[src/rtl/reg_writeback_if.sv]
// reg_writeback_if: ALU result, bank write port and operand-fetch lookup signals of reg_writeback.
interface reg_writeback_if #(
  parameter int DEPTH = 4,
  parameter int AW    = 3,
  parameter int DW    = 16
);
  localparam int CW = $clog2(DEPTH) + 1;
  logic          Wb_valid;
  logic [AW-1:0] Wb_addr;
  logic [DW-1:0] Wb_data;
  logic          Wb_ready;
  logic          Reg_wr_en;
  logic [AW-1:0] Reg_wr_addr;
  logic [DW-1:0] Reg_wr_data;
  logic          Reg_wr_ack;
  logic [AW-1:0] Rd_addr;
  logic          Rd_hazard;
  logic [DW-1:0] Rd_fwd_data;
  logic [CW-1:0] Wb_count;
  logic          Wb_err;
  modport slave (
    input  Wb_valid, Wb_addr, Wb_data, Reg_wr_ack, Rd_addr,
    output Wb_ready, Reg_wr_en, Reg_wr_addr, Reg_wr_data, Rd_hazard, Rd_fwd_data, Wb_count, Wb_err
  );
  modport master (
    output Wb_valid, Wb_addr, Wb_data, Reg_wr_ack, Rd_addr,
    input  Wb_ready, Reg_wr_en, Reg_wr_addr, Reg_wr_data, Rd_hazard, Rd_fwd_data, Wb_count, Wb_err
  );
endinterface

[src/rtl/reg_writeback.sv]
// reg_writeback: in-order queue committing ALU results to the register bank, with hazard lookup.
// Define REG_WRITEBACK_FWD_EN to also forward the youngest queued value for Rd_addr.
module reg_writeback #(
  parameter int DEPTH   = 4,
  parameter int AW      = 3,
  parameter int DW      = 16,
  parameter int TIMEOUT = 15
) (
  input logic clk,
  input logic rst,
  reg_writeback_if.slave wb
);
  localparam int PW = $clog2(DEPTH);
  localparam int CW = PW + 1;
  localparam int TW = $clog2(TIMEOUT + 1);
  typedef enum logic [1:0] {IDLE, ACTIVE, STALL} state_t;
  state_t        state, state_nxt;
  logic [AW-1:0] addr_q [DEPTH];
  logic [DW-1:0] data_q [DEPTH];
  logic [PW-1:0] rd_ptr, wr_ptr, idx;
  logic [CW-1:0] cnt;
  logic [TW-1:0] tcnt, tcnt_nxt;
  logic [DW-1:0] fwd;
  logic          push, pop, drain, haz, err;
  assign wb.Wb_ready    = cnt != CW'(DEPTH);
  assign wb.Reg_wr_en   = cnt != '0;
  assign wb.Reg_wr_addr = wb.Reg_wr_en ? addr_q[rd_ptr] : '0;
  assign wb.Reg_wr_data = wb.Reg_wr_en ? data_q[rd_ptr] : '0;
  assign wb.Wb_count    = cnt;
  assign wb.Wb_err      = err;
  assign wb.Rd_hazard   = haz;
  assign wb.Rd_fwd_data = fwd;
  assign push  = wb.Wb_valid && wb.Wb_ready;
  assign pop   = wb.Reg_wr_en && wb.Reg_wr_ack;
  assign drain = pop && !push && cnt == CW'(1);
  always_ff @(posedge clk) begin
    if (push) begin
      addr_q[wr_ptr] <= wb.Wb_addr;
      data_q[wr_ptr] <= wb.Wb_data;
    end
  end
  always_ff @(posedge clk or posedge rst) begin
    if (rst) begin
      rd_ptr <= '0;
      wr_ptr <= '0;
      cnt    <= '0;
      tcnt   <= '0;
      state  <= IDLE;
      err    <= 1'b0;
    end else begin
      rd_ptr <= rd_ptr + PW'(pop);
      wr_ptr <= wr_ptr + PW'(push);
      cnt    <= cnt + CW'(push) - CW'(pop);
      tcnt   <= tcnt_nxt;
      state  <= state_nxt;
      if (state_nxt == STALL && state != STALL) err <= 1'b1;
    end
  end
  // Leaving STALL with the last entry draining goes straight to IDLE so the queue-empty state stays consistent.
  always_comb begin
    tcnt_nxt = wb.Reg_wr_ack ? '0 :
               (state == ACTIVE && wb.Reg_wr_en && tcnt != TW'(TIMEOUT)) ? tcnt + 1'b1 : tcnt;
    state_nxt = state;
    unique case (state)
      IDLE:    state_nxt = push ? ACTIVE : IDLE;
      ACTIVE:  state_nxt = drain ? IDLE : (tcnt_nxt == TW'(TIMEOUT)) ? STALL : ACTIVE;
      STALL:   state_nxt = drain ? IDLE : wb.Reg_wr_ack ? ACTIVE : STALL;
      default: state_nxt = IDLE;
    endcase
  end
  // Scan oldest to youngest so the last match seen is the youngest queued value.
  always_comb begin
    haz = 1'b0;
    fwd = '0;
    idx = rd_ptr;
    for (int k = 0; k < DEPTH; k++) begin
      idx = rd_ptr + PW'(k);
      if (CW'(k) < cnt && addr_q[idx] == wb.Rd_addr) begin
        haz = 1'b1;
`ifdef REG_WRITEBACK_FWD_EN
        fwd = data_q[idx];
`endif
      end
    end
  end
endmodule

[src/flat_wrapper.sv]
// flat-port wrapper written by rule: the top's interface ports become plain ports
module reg_writeback_flat 
#(
  parameter int DEPTH   = 4,
  parameter int AW      = 3,
  parameter int DW      = 16,
  parameter int TIMEOUT = 15
)
  (clk, rst, wb_Wb_valid, wb_Wb_addr, wb_Wb_data, wb_Reg_wr_ack, wb_Rd_addr, wb_Wb_ready, wb_Reg_wr_en, wb_Reg_wr_addr, wb_Reg_wr_data, wb_Rd_hazard, wb_Rd_fwd_data, wb_Wb_count, wb_Wb_err);
  reg_writeback_if #(.DEPTH(DEPTH), .AW(AW), .DW(DW)) wb_i ();
  input logic clk;
  input logic rst;
  input wire logic [$bits(wb_i.Wb_valid)-1:0] wb_Wb_valid;
  input wire logic [$bits(wb_i.Wb_addr)-1:0] wb_Wb_addr;
  input wire logic [$bits(wb_i.Wb_data)-1:0] wb_Wb_data;
  input wire logic [$bits(wb_i.Reg_wr_ack)-1:0] wb_Reg_wr_ack;
  input wire logic [$bits(wb_i.Rd_addr)-1:0] wb_Rd_addr;
  output wire logic [$bits(wb_i.Wb_ready)-1:0] wb_Wb_ready;
  output wire logic [$bits(wb_i.Reg_wr_en)-1:0] wb_Reg_wr_en;
  output wire logic [$bits(wb_i.Reg_wr_addr)-1:0] wb_Reg_wr_addr;
  output wire logic [$bits(wb_i.Reg_wr_data)-1:0] wb_Reg_wr_data;
  output wire logic [$bits(wb_i.Rd_hazard)-1:0] wb_Rd_hazard;
  output wire logic [$bits(wb_i.Rd_fwd_data)-1:0] wb_Rd_fwd_data;
  output wire logic [$bits(wb_i.Wb_count)-1:0] wb_Wb_count;
  output wire logic [$bits(wb_i.Wb_err)-1:0] wb_Wb_err;
  assign wb_i.Wb_valid = wb_Wb_valid;
  assign wb_i.Wb_addr = wb_Wb_addr;
  assign wb_i.Wb_data = wb_Wb_data;
  assign wb_i.Reg_wr_ack = wb_Reg_wr_ack;
  assign wb_i.Rd_addr = wb_Rd_addr;
  assign wb_Wb_ready = wb_i.Wb_ready;
  assign wb_Reg_wr_en = wb_i.Reg_wr_en;
  assign wb_Reg_wr_addr = wb_i.Reg_wr_addr;
  assign wb_Reg_wr_data = wb_i.Reg_wr_data;
  assign wb_Rd_hazard = wb_i.Rd_hazard;
  assign wb_Rd_fwd_data = wb_i.Rd_fwd_data;
  assign wb_Wb_count = wb_i.Wb_count;
  assign wb_Wb_err = wb_i.Wb_err;
  reg_writeback #(.DEPTH(DEPTH), .AW(AW), .DW(DW), .TIMEOUT(TIMEOUT)) u_core (.clk(clk), .rst(rst), .wb(wb_i));
endmodule
[config.mk]
export PLATFORM = asap7
export DESIGN_NAME = reg_writeback_flat
export DESIGN_NICKNAME = d
export VERILOG_FILES = /design/src/rtl/reg_writeback_if.sv /design/src/rtl/reg_writeback.sv /design/src/flat_wrapper.sv
export SDC_FILE = /design/constraint.sdc
export NUM_CORES = 1
export LEC_CHECK = 0
export ABC_AREA = 1
export CELL_PAD_IN_SITES_DETAIL_PLACEMENT = 1
export CELL_PAD_IN_SITES_GLOBAL_PLACEMENT = 1
export CORE_ASPECT_RATIO = 2
export CORE_UTILIZATION = 53
export CORNER = WC
export CTS_CLUSTER_SIZE = 28
export DETAILED_ROUTE_END_ITERATION = 16
export DONT_BUFFER_PORTS = 1
export PLACE_DENSITY_LB_ADDON = 0.1
export SLEW_MARGIN = 20
export SYNTH_ARGS = -nofsm -noshare
export SYNTH_HDL_FRONTEND = slang
export SYNTH_SLANG_ARGS = --single-unit
[constraint.sdc]
# times in ps, capacitances in fF
create_clock -name clk -period 1020 [get_ports clk]
set_input_delay 51 -clock clk [delete_from_list [all_inputs] [get_ports clk]]
set_output_delay 51 -clock clk [all_outputs]
set_load 10 [all_outputs]
Word-level counts from Yosys, hierarchy flattened. Memories as Yosys holds them, arrays and structs flattened. Index checks and enable logic that the tools add are counted.

Register bits after elaboration: 14. Latch bits: 0. Memory bits (writable): 76. ROM bits: 0. Output and inout bits: 42. Logic and storage cells: 62. Memories: 2.

$add $sub $neg: 8. Multipliers: 0. Divide/modulo/power cells: 0. Order comparisons: 4. Equality and inequality tests: 12. Shift-type cells: 0. Mux-type cells: 16. Bitwise logic cells: 0. Reductions and logical operators: 14.

Memory list: u_core.data_q (words 4, width 16, read ports 1, clocked after memory_dff 0, wr ports 1, line reg_writeback.sv:19) `logic [DW-1:0] data_q [DEPTH];`; u_core.addr_q (words 4, width 3, read ports 4, clocked after memory_dff 0, wr ports 1, line reg_writeback.sv:18) `logic [AW-1:0] addr_q [DEPTH];`.

Operators with widths (count): $mux W16 (1); $eq A3 B3 Y1 (4); $logic_and A1 B1 Y1 (11); $mux W2 (4); $mux W4 (2); $mux W1 (7); $lt A1 B3 Y1 const A (2); $lt A2 B3 Y1 const A (2); $pmux W2 S3 (1); $add A2 B1 Y2 (2); $add A2 B2 Y2 const B (2); $add A4 B1 Y4 const B (1); $eq A2 B2 Y1 const B (2); $eq A4 B4 Y1 const B (1); $ne A4 B4 Y1 const B (1); $add A3 B1 Y3 (1); $eq A3 B1 Y1 const B (1); $mux W3 (1); $ne A3 B3 Y1 const B (1); $reduce_bool A3 Y1 (1); $sub A3 B1 Y3 (1); $add A2 B1 Y2 const B (1); $eq A2 B1 Y1 const B (1); $logic_not A2 Y1 (1); other kinds (2) (2).

Longest topological paths before layout. Gate-level depths: netlist of the first run.

Depth in word-level cells: 11. Mapped depth: 12. Gate-level depth less buffers: 10.

Worst setup path after synthesis of the first run. Ideal clock, no wire load.

Kind: reg-to-output. Start point: reg u_core.rd_ptr[1]. End point: out wb_Rd_hazard. Arrival: 477.4 ps. Data required time: 969.0 ps. Slack: 491.6 ps. Cell stages (with the launch flop): 11. Path buffers: 1. Path through: DFFASRHQNx1 -> BUFx4f -> NOR2x1 -> NOR2x2 -> NAND2x1 -> NAND2x1 -> XOR2x2 -> OAI21x1 -> NOR2x1 -> NOR2x1 -> NAND2x1.

Word-level cells in the longest chain between the ends: 7. Elaborated cells on any way between the ends: 16. Those cells by class: add/sub (3); eq/ne (4); mux (4); reduce/logical (4); memory (1).

RTL lines: start, declared (line reg_writeback.sv:20) `logic [PW-1:0] rd_ptr, wr_ptr, idx;`; start signal, assigned (line reg_writeback.sv:51) `rd_ptr <= rd_ptr + PW'(pop);`; $add A2 B1 Y2 or $mem_v2 Z4 W3 (tied branches); $mem_v2 Z4 W3 (*); $eq A3 B3 Y1 or $logic_and A1 B1 Y1 (tied branches) (line reg_writeback.sv:78) `if (CW'(k) < cnt && addr_q[idx] == wb.Rd_addr) begin`; $logic_and A1 B1 Y1 or $mux W1 (tied branches) (line reg_writeback.sv:78); $mux W1 (2 in a row) (line reg_writeback.sv:78); $mux W1 (*) (line reg_writeback.sv:78); end, declared (line flat_wrapper.sv:22) `output wire logic [$bits(wb_i.Rd_hazard)-1:0] wb_Rd_hazard;`.

Every way passes the cells marked *; elsewhere a longest branch is shown, timed or not.

Final worst setup path of the first run. Ends and elaborated chain as after synthesis.

==> results of run 1 <==
[per-layer routing]
layer | up-vias | track usage | share of wire
M4 | 49 | 0.0221 | 0.054
M3 | 145 | 0.225 | 0.58
M6 | 0 | 0 | 0
M2 | 2511 | 0.156 | 0.32
M7 | - | 0 | 0
M1 | 1886 | - | -
M5 | 0 | 0.0292 | 0.036
[state kept, by name (all words and copies together) (netlist names)]
| signal | count |
|---|---|
| u_core.rd_ptr | 2 |
| u_core.wb.Wb_err | 1 |
| u_core.data_q | 64 |
| u_core.state | 2 |
| u_core.tcnt | 4 |
| u_core.wr_ptr | 2 |
| u_core.wb.Wb_count | 3 |
| u_core.addr_q | 12 |
[power breakdown]
| group | leakage (nW) | switching [W] | internal, W |
|---|---|---|---|
| Sequential | 260 | 0.0000199 | 0.000151 |
| Clock | 29.6 | 0.0000286 | 0.0000204 |
| Combinational | 483 | 0.000208 | 0.000114 |
[logic make-up after synthesis]
| group | synth area share |
|---|---|
| other cells | 0.00120 |
| compound gates | 0.233 |
| xor+xnor | 0.0285 |
| flops | 0.376 |
| simple gates | 0.225 |
| fa+ha+maj | 0.00279 |
| buf+inv | 0.133 |
[repair_timing]
action | in CTS | in global routing
setup endpoints to repair | 0 | 0
setup buffers | 0 | 0
endpoints found under the hold margin | 35 | 0
hold buffers | 14 | 0
[through the flow]
step | total power, W | cell area [um^2] | hold WS (ps) | cells
2_1_floorplan | 0.000480 | 74.3 | 67.7 | 638
6_report | 0.000542 | 76.5 | 4.33 | 752
4_1_cts | 0.000546 | 76.5 | 2.45 | 752
3_5_place_dp | 0.000496 | 73.8 | 45.3 | 722
3_3_place_gp | 0.000491 | 73.8 | 45.1 | 722
5_1_grt | 0.000562 | 76.5 | 2.40 | 752
[worst max-delay path: cells and delay by family (launching register included)]
family | cells | cell delay (ps)
compound gates | 1 | 17
xor+xnor | 1 | 52
flops | 1 | 167
buf+inv | 1 | 63
simple gates | 7 | 364
[cell type report]
class | instances | area [um^2] | share of cell area
clock buffers | 12 | 1.36 | 0.0177
clock inverters | 4 | 0.394 | 0.00514
inverters | 116 | 5.25 | 0.0686
multi-input cells | 359 | 35.8 | 0.468
flip-flops and latches | 90 | 27.5 | 0.359
well taps | 122 | 3.56 | 0.0465
tie cells | 30 | 1.31 | 0.0171
repair buffers | 19 | 1.40 | 0.0183
[final timing paths]
check                                      start                    end  slack, ps  depth (start not counted)
max                             u_core.rd_ptr[1]           wb_Rd_hazard        207                         10
min                                wb_Reg_wr_ack  u_core.wb.Wb_count[1]          4                          2
max reg2reg                u_core.wb.Wb_count[1]    u_core.addr_q[2][1]        329                          9
min reg2reg                     u_core.wb.Wb_err       u_core.wb.Wb_err         81                          1
max in group asynchronous                    rst  u_core.wb.Wb_count[2]        961                          4
min in group asynchronous                    rst         u_core.tcnt[2]         19                          4
[cells in the final DEF (no fill, tap or decap), types with 3 or more instances in the layout]
| cell | synthesis | routed |
|---|---|---|
| DFFHQNx1 | 76 | 76 |
| NAND3x1 | 4 | 4 |
| INVx1 | 111 | 110 |
| OAI21x1 | 17 | 17 |
| BUFx4 | 0 | 9 |
| BUFx2 | 24 | 18 |
| AND2x2 | 13 | 13 |
| AO21x1 | 79 | 79 |
| OR3x1 | 3 | 3 |
| AOI21x1 | 13 | 13 |
| TIELOx1 | 1 | 16 |
| XOR2x2 | 12 | 12 |
| TIEHIx1 | 1 | 14 |
| NOR2x1 | 107 | 107 |
| NAND2x1 | 35 | 35 |
| DFFASRHQNx1 | 14 | 14 |
| INVx3 | 2 | 3 |
| OA21x2 | 24 | 24 |
| AO22x1 | 32 | 32 |
| AND3x1 | 7 | 7 |
==> out/metrics.yaml, run 1 <==
outcome:
  status: "finished, final reports clean"
global_routing:
  grt_pass1_vias: 4731
  overflow: 0
  grt_pass1_wl_um: 2210
  grt_max_degree: 27
  track_usage: 0.0902
yosys:
  synthCells: 610
  synth_flop_cell: "DFFHQNx1"
  synth-seq-cells: 90
  yosys.area.top_type: "DFFHQNx1"
  ys_warn_count: 1
  synth-seq-area-share: 0.376
  synth.avg_cell_area_um2: 0.120
  async_reset_ff_frac: 0.156
  synth_top_cell_area_share: 0.303
  yosysMostFrequentCell: "INVx1"
  syn-cell-area_um2: 73.1
  synth_cell_type_count: 34
  synthTopCellsByArea: "DFFHQNx1, NOR2x1, AO21x1"
  ys_top_cells_by_count: "INVx1, NOR2x1, AO21x1"
sta:
  finalMaxSlewViolations: 0
  skew_ps: 5.54
  tightestPinTransition_ps: 219
  grt_setup_unrepaired: "false"
  slew_headroom: 0.315
  max_freq_ghz: 1.23
  setup_ws_ps: 207
  setup_viol: 0
  setup_tns_ps: 0
  finalHoldViolCount: 0
  period_needed_ps: 813
  fin_crit_sh: 0.797
clock_network:
  numCtsBuffers: 9
  cts_resized: 0
  root_buffer: "BUFx4"
  cts_max_path_buffers: 2
  h-tree-depth: 3
  clock_latency_ps: 93
  clkSinkCount: 90
  cts.clk_slew.worst_paths_ps: 39
  cts_tree: "done"
die:
  pin_count: 68
  die_h_um: 18.6
  die_x_um: 10.3
  core-area_um2: 136
  row_count: 61
  die_area_um2: 192
  initial_core_util: 0.537
critical_path:
  crit_type: "flip-flop to primary output"
  path_max_fanout: 17
  end_kind: "primary output"
  cpMaxStageDelayCell: "DFFASRHQNx1"
  critPathMaxStageDelay_ps: 167
  critical_path_required_ps: 969
  worstPathArrival_ps: 762
  cp-start-kind: "flip-flop"
  cp_cell_sequence: "INVx3 > NOR2x1 > NOR2x2 > NAND2x1 > NAND2x1 > XOR2x2 > OAI21x1 > NOR2x1 > NOR2x1 > NAND2x1"
routing:
  routed_wl_um: 1380
  remaining_drc_errors: 0
  dr.first_iter.drc_count: 44
  dr.pass1.iters: 3
  vias: 4591
  dr_wl_m4_um: 74
  ant_nets: 0
  vias_per_cell: 6.11
  m2_length_um: 446
  wl_per_cell_um: 1.83
  m3_length_um: 804
power_and_ir_drop:
  power_density_mw_per_mm2: 7080
  ir_drop_v: 0.00208
  power.leakage_nw: 772
layout:
  final_util: 0.562
  drive_above_1_share: 0.159
  num_antenna_cells: 0
  area_growth_pct: 4.73
  fin_nets: 652
  fillCellCount: 1060
place:
  dpl_worst_slack_ps: 309
  hpwl_um: 1030
  io_buffer_count: 0
  gp_congestion: 0.564
hold_path:
  min_path_type: "input port to flip-flop"
run:
  cap_violations: 0
Power figures use the tool's default switching activity.
==> run 2, diff against run 1 <==
Settings changed: ABC_AREA 1 to 0, CORE_UTILIZATION 53 to 45.
Clock period 1020 ps to 660 ps, I/O delays scaled along.
==> run 2 against run 1 <==
Final cell count up 2.9%; first-iteration DRC count rose to 2.7 times the previous value; core utilization down 3.8 points; power up 73%; global-route usage down 0.82 points; clock skew up 2.9 ps; die area up 10%; synthesized area down 4.6%; critical path type unchanged; sequential power up 71%; via count up 2.3%; clock-buffer cell count up 2; critical endpoint unchanged; critical path depth down 3.
==> out/metrics.yaml, run 2 <==
outcome:
  status: "finished, final reports clean"
yosys:
  synth-seq-cells: 90
  async_reset_ff_frac: 0.156
  synth-seq-area-share: 0.394
  yosysMostFrequentCell: "AO21x1"
  synth_top_cell_area_share: 0.318
  ys_warn_count: 1
  synth_flop_cell: "DFFHQNx1"
  ys_top_cells_by_count: "AO21x1, NOR2x1, DFFHQNx1"
  synthCells: 554
  synth_cell_type_count: 29
  synthTopCellsByArea: "DFFHQNx1, AO21x1, NOR2x1"
  yosys.area.top_type: "DFFHQNx1"
  synth.avg_cell_area_um2: 0.126
  syn-cell-area_um2: 69.7
routing:
  routed_wl_um: 1360
  remaining_drc_errors: 0
  vias: 4697
  dr.first_iter.drc_count: 119
  ant_nets: 0
  dr.pass1.iters: 4
  vias_per_cell: 6.07
  wl_per_cell_um: 1.75
place:
  io_buffer_count: 0
  dpl_worst_slack_ps: 113
  hpwl_um: 923
  gp_congestion: 0.543
sta:
  finalHoldViolCount: 0
  max_freq_ghz: 1.57
  setup_ws_ps: 24.0
  skew_ps: 8.48
  period_needed_ps: 636
  fin_crit_sh: 0.964
  slew_headroom: 0.324
  finalMaxSlewViolations: 0
  tightestPinTransition_ps: 216
  hold-worst-slack_ps: 11.0
  setup_viol: 0
layout:
  fillCellCount: 1121
  largest_reg_flops: 64
  largest_registers: "u_core.data_q x64, u_core.addr_q x12, u_core.tcnt x4"
  num_antenna_cells: 0
  fin_nets: 668
  layout_common_cells: "BUFx2, AO21x1, NOR2x1"
  final_common_cell: "BUFx2"
  area_growth_pct: 13.9
  top_register: "u_core.data_q"
  drive_above_1_share: 0.356
clock_network:
  cts_tree: "done"
  numCtsBuffers: 9
  clock_latency_ps: 97
  h-tree-depth: 3
  cts.clk_slew.worst_paths_ps: 43
  clkSinkCount: 90
  cts_setup_buffers: 0
  cts_max_path_buffers: 2
  root_buffer: "BUFx4"
critical_path:
  worstPathArrival_ps: 603
  crit_type: "flip-flop to primary output"
  path_max_fanout: 37
  cp-start-kind: "flip-flop"
  critical_path_required_ps: 627
  end_kind: "primary output"
power_and_ir_drop:
  ir_drop_v: 0.00300
  power_frac_clock: 0.098
  p_comb_frac: 0.590
  p_sw_frac: 0.433
  power_frac_seq: 0.312
  cellInternalPower_w: 0.000530
  power_density_mw_per_mm2: 11800
  power.leakage_nw: 814
  p_sw_w: 0.000405
global_routing:
  grt_pass1_wl_um: 2220
  track_usage: 0.0820
  grt_max_degree: 48
  overflow: 0
  grt_pass1_vias: 4982
die:
  pin_count: 68
  die_h_um: 19.6
  die_area_um2: 212
  die_x_um: 10.8
  initial_core_util: 0.461
  row_count: 64
  core-area_um2: 151
hold_path:
  min_path_type: "input port to flip-flop"
run:
  cap_violations: 0
[run 2: changes by cell type after synthesis, moves of 7 or more]
cell | previous run | this run
INVx1 | 111 | 52
OA211x2 | 0 | 42
AO22x1 | 32 | 0
NOR2x1 | 107 | 78
OAI21x1 | 17 | 2
XNOR2x2 | 1 | 15
BUFx2 | 24 | 37
NAND2x1 | 35 | 45
OR3x1 | 3 | 12
XOR2x2 | 12 | 4
AO21x2 | 0 | 7
AOI21x1 | 13 | 6
BUFx4f | 7 | 0
[run 2: final cells by class]
| cell class | count | area, um^2 | area share |
|---|---|---|---|
| multi-input combinational | 353 | 34.5 | 0.435 |
| tie | 30 | 1.31 | 0.0165 |
| clock inverter | 2 | 0.146 | 0.00184 |
| clock buffer | 14 | 2.10 | 0.0265 |
| inverter | 54 | 2.42 | 0.0305 |
| tap | 128 | 3.73 | 0.0470 |
| sequential | 90 | 27.5 | 0.346 |
| timing repair buffer | 103 | 7.63 | 0.0961 |
[run 2: metrics by stage]
step,TNS [ps],util,total power (W),instance area (um^2),instances
floorplan,0,-,0.000805,70.9,582
global placement,0,0.466,0.000823,70.5,668
detailed placement,0,0.466,0.000829,70.5,668
CTS,0,0.524,0.000942,79.2,772
global route,-0.416,0.525,0.000972,79.3,774
finish,0,0.525,0.000936,79.3,774
[run 2: repair_timing]
action	in CTS	in global routing
hold buffers	88	2
setup endpoints to repair	1	1
endpoints found under the hold margin	101	3
gates resized for setup	1	3
[run 2: kinds of logic after synthesis]
family,after synthesis,share of synthesized area
compound gates,158,0.226
xor+xnor,19,0.0437
fa+ha+maj,1,0.00293
buf+inv,109,0.109
flops,90,0.394
other cells,2,0.00126
simple gates,175,0.223
[run 2: power by group through the flow]
stage          clock network [W]  logic, W  registers, W
6_report               0.0000915  0.000553      0.000292
5_1_grt                0.0000970  0.000578      0.000297
4_1_cts                0.0000935  0.000556      0.000292
3_5_place_dp                   0  0.000531      0.000298
3_3_place_gp                   0  0.000526      0.000297
2_1_floorplan                  0  0.000513      0.000292
[run 2: final timing paths]
check,to,cells past startpoint,startpoint,slack [ps]
min in group asynchronous,u_core.wb.Wb_count[2],5,rst,27
hold / removal,u_core.data_q[0][15],5,wb_Wb_data[15],11
max in group asynchronous,u_core.wr_ptr[0],5,rst,593
setup / recovery,wb_Rd_hazard,7,u_core.rd_ptr[0],24
hold reg to reg,u_core.wb.Wb_err,1,u_core.wb.Wb_err,84
setup reg to reg,u_core.addr_q[1][1],8,u_core.wb.Wb_count[0],99
[run 2: worst max-delay path, cell delays in order, from the launching register on]
cell and delay (ps):
DFFASRHQNx1 101, BUFx5 70, AND2x2 47, AO21x1 49, XOR2x2 47, AND2x2 29, OA211x2 48, OR4x2 105
[run 2: metal layers]
| layer | routed length [um] | track usage |
|---|---|---|
| M6 | 0 | 0 |
| M5 | 52 | 0.0285 |
| M4 | 77 | 0.0232 |
| M3 | 757 | 0.189 |
| M7 | 0 | 0 |
| M2 | 470 | 0.152 |
==> run 3, diff against run 2 <==
Settings changed: CAP_MARGIN from default to 40, CORE_UTILIZATION 45 to 46, CTS_BUF_LIST from default to BUFx4_ASAP7_75t_R BUFx8_ASAP7_75t_R.
==> run 3 against run 2 <==
Register-to-register slack better by 22 ps; clock-buffer cell count is 4 lower; hold slack worse by 2.2 ps; combinational power is 1% higher; critical endpoint unchanged; first-iteration DRC count is 34% lower; clock power is 24% lower; critical path type unchanged; final cell count is 0.26% higher; design area is 0.33% lower; sequential power hardly changed; worst setup slack better by 3.9 ps; critical path depth is 1 higher; routed wire length is 2.5% lower.
==> out/metrics.yaml, run 3 (synthesis results as in run 2) <==
critical_path:
  crit_buf_inv: 2
  crit_type: "flip-flop to primary output"
  critPathMaxStageDelay_ps: 105
  end_kind: "primary output"
  cpMaxStageDelayCell: "DFFASRHQNx1"
  crit_top_cell: "OA211x2"
  cp-start-kind: "flip-flop"
  critical_path_required_ps: 627
  path_max_fanout: 49
  cp_top_family: "compound AO/OA/AOI/OAI gates"
  cp_cell_sequence: "BUFx10 > NAND2x1 > OA21x2 > XNOR2x2 > OA211x2 > OA211x2 > OR4x1 > BUFx6f"
  worstPathArrival_ps: 599
clock_network:
  cts_setup_buffers: 0
  h-tree-depth: 3
  cts_max_path_buffers: 2
  numCtsBuffers: 9
  clock_latency_ps: 96
  cts_tree: "done"
  cts.clk_slew.worst_paths_ps: 43
  clkSinkCount: 90
  root_buffer: "BUFx4"
routing:
  dr.first_iter.drc_count: 78
  vias: 4622
  dr.pass1.iters: 3
  remaining_drc_errors: 0
  routed_wl_um: 1320
  ant_nets: 0
  vias_per_cell: 5.96
  wl_per_cell_um: 1.70
power_and_ir_drop:
  power.leakage_nw: 812
  power_density_mw_per_mm2: 11600
  ir_drop_v: 0.00316
run:
  cap_violations: 0
global_routing:
  grt_pass1_wl_um: 2140
  overflow: 0
  grt_pass1_vias: 4473
  track_usage: 0.0806
  grt_max_degree: 50
sta:
  hold-worst-slack_ps: 8.78
  skew_ps: 7.32
  slew_headroom: 0.258
  period_needed_ps: 632
  finalHoldViolCount: 0
  setup_tns_ps: 0
  fin_crit_sh: 0.958
  max_freq_ghz: 1.58
  setup_viol: 0
  tightestPinTransition_ps: 237
  finalMaxSlewViolations: 0
  grt_setup_unrepaired: "false"
layout:
  fin_nets: 670
  top_register: "u_core.data_q"
  largest_reg_flops: 64
  area_growth_pct: 13.5
  num_antenna_cells: 0
  drive_above_1_share: 0.355
  final_common_cell: "BUFx2"
  largest_registers: "u_core.data_q x64, u_core.addr_q x12, u_core.tcnt x4"
  layout_common_cells: "BUFx2, AO21x1, NOR2x1"
die:
  die_area_um2: 208
  core-area_um2: 149
  die_x_um: 10.7
  initial_core_util: 0.467
  die_h_um: 19.4
  pin_count: 68
  row_count: 64
outcome:
  status: "finished, final reports clean"
hold_path:
  min_path_type: "input port to flip-flop"
place:
  hpwl_um: 883
  io_buffer_count: 0
  gp_congestion: 0.555
-- run 3: cell type report --
cell class	count	area (um^2)
Fill cell	1116	70.2
Multi-Input combinational cell	353	34.5
Sequential cell	90	27.5
Timing Repair Buffer	105	8.11
Tap cell	128	3.73
Inverter	54	2.41
Tie cell	30	1.31
Clock buffer	10	1.02
Clock inverter	6	0.510
-- run 3: worst paths after layout --
path / startpoint / endpoint / slack, ps / cells after the start
min reg2reg: u_core.wb.Wb_err / u_core.wb.Wb_err / 81 / 1
max reg2reg: u_core.wb.Wb_count[1] / u_core.data_q[0][11] / 121 / 8
max in group asynchronous: rst / u_core.rd_ptr[0] / 591 / 5
min in group asynchronous: rst / u_core.wr_ptr[1] / 31 / 5
min: wb_Wb_valid / u_core.wr_ptr[0] / 9 / 3
max: u_core.rd_ptr[0] / wb_Rd_hazard / 28 / 8
-- run 3: repair_timing --
item | CTS | global route
setup endpoints to repair | 0 | 1
hold endpoints to repair | 101 | 6
resized for setup | 0 | 2
hold buffers | 87 | 3
-- run 3: routing by layer --
metal	vias up	wire, um	global-route usage
M5	0	54	0.0321
M7	-	0	0
M4	58	81	0.0213
M1	1945	-	-
M6	0	0	0
M3	163	686	0.170
M2	2456	501	0.167
-- run 3: per-stage QoR --
stage | cell area [um^2] | power, W | cells | util | setup WS, ps
6_report | 79.1 | 0.000921 | 776 | 0.530 | 27.9
3_3_place_gp | 70.9 | 0.000833 | 670 | 0.475 | 136
3_5_place_dp | 70.9 | 0.000835 | 670 | 0.475 | 136
5_1_grt | 79.1 | 0.000957 | 776 | 0.530 | 3.72
4_1_cts | 78.8 | 0.000926 | 773 | 0.528 | 23.4
2_1_floorplan | 70.9 | 0.000805 | 582 | - | 159
-- run 3: power breakdown --
group	internal (W)	switching, W	total [W]
Clock	0.0000250	0.0000445	0.0000696
Combinational	0.000248	0.000311	0.000560
Sequential	0.000240	0.0000516	0.000292
Total	0.000513	0.000407	0.000921
-- run 3: worst register-to-register path, stage delays in order, from the launching register on --
cell and delay [ps]:
DFFASRHQNx1 121, INVx2 69, OR3x1 53, AND2x4 41, AND3x1 39, BUFx3 91, NOR2x1 57, AO21x1 39
BUFx2 29
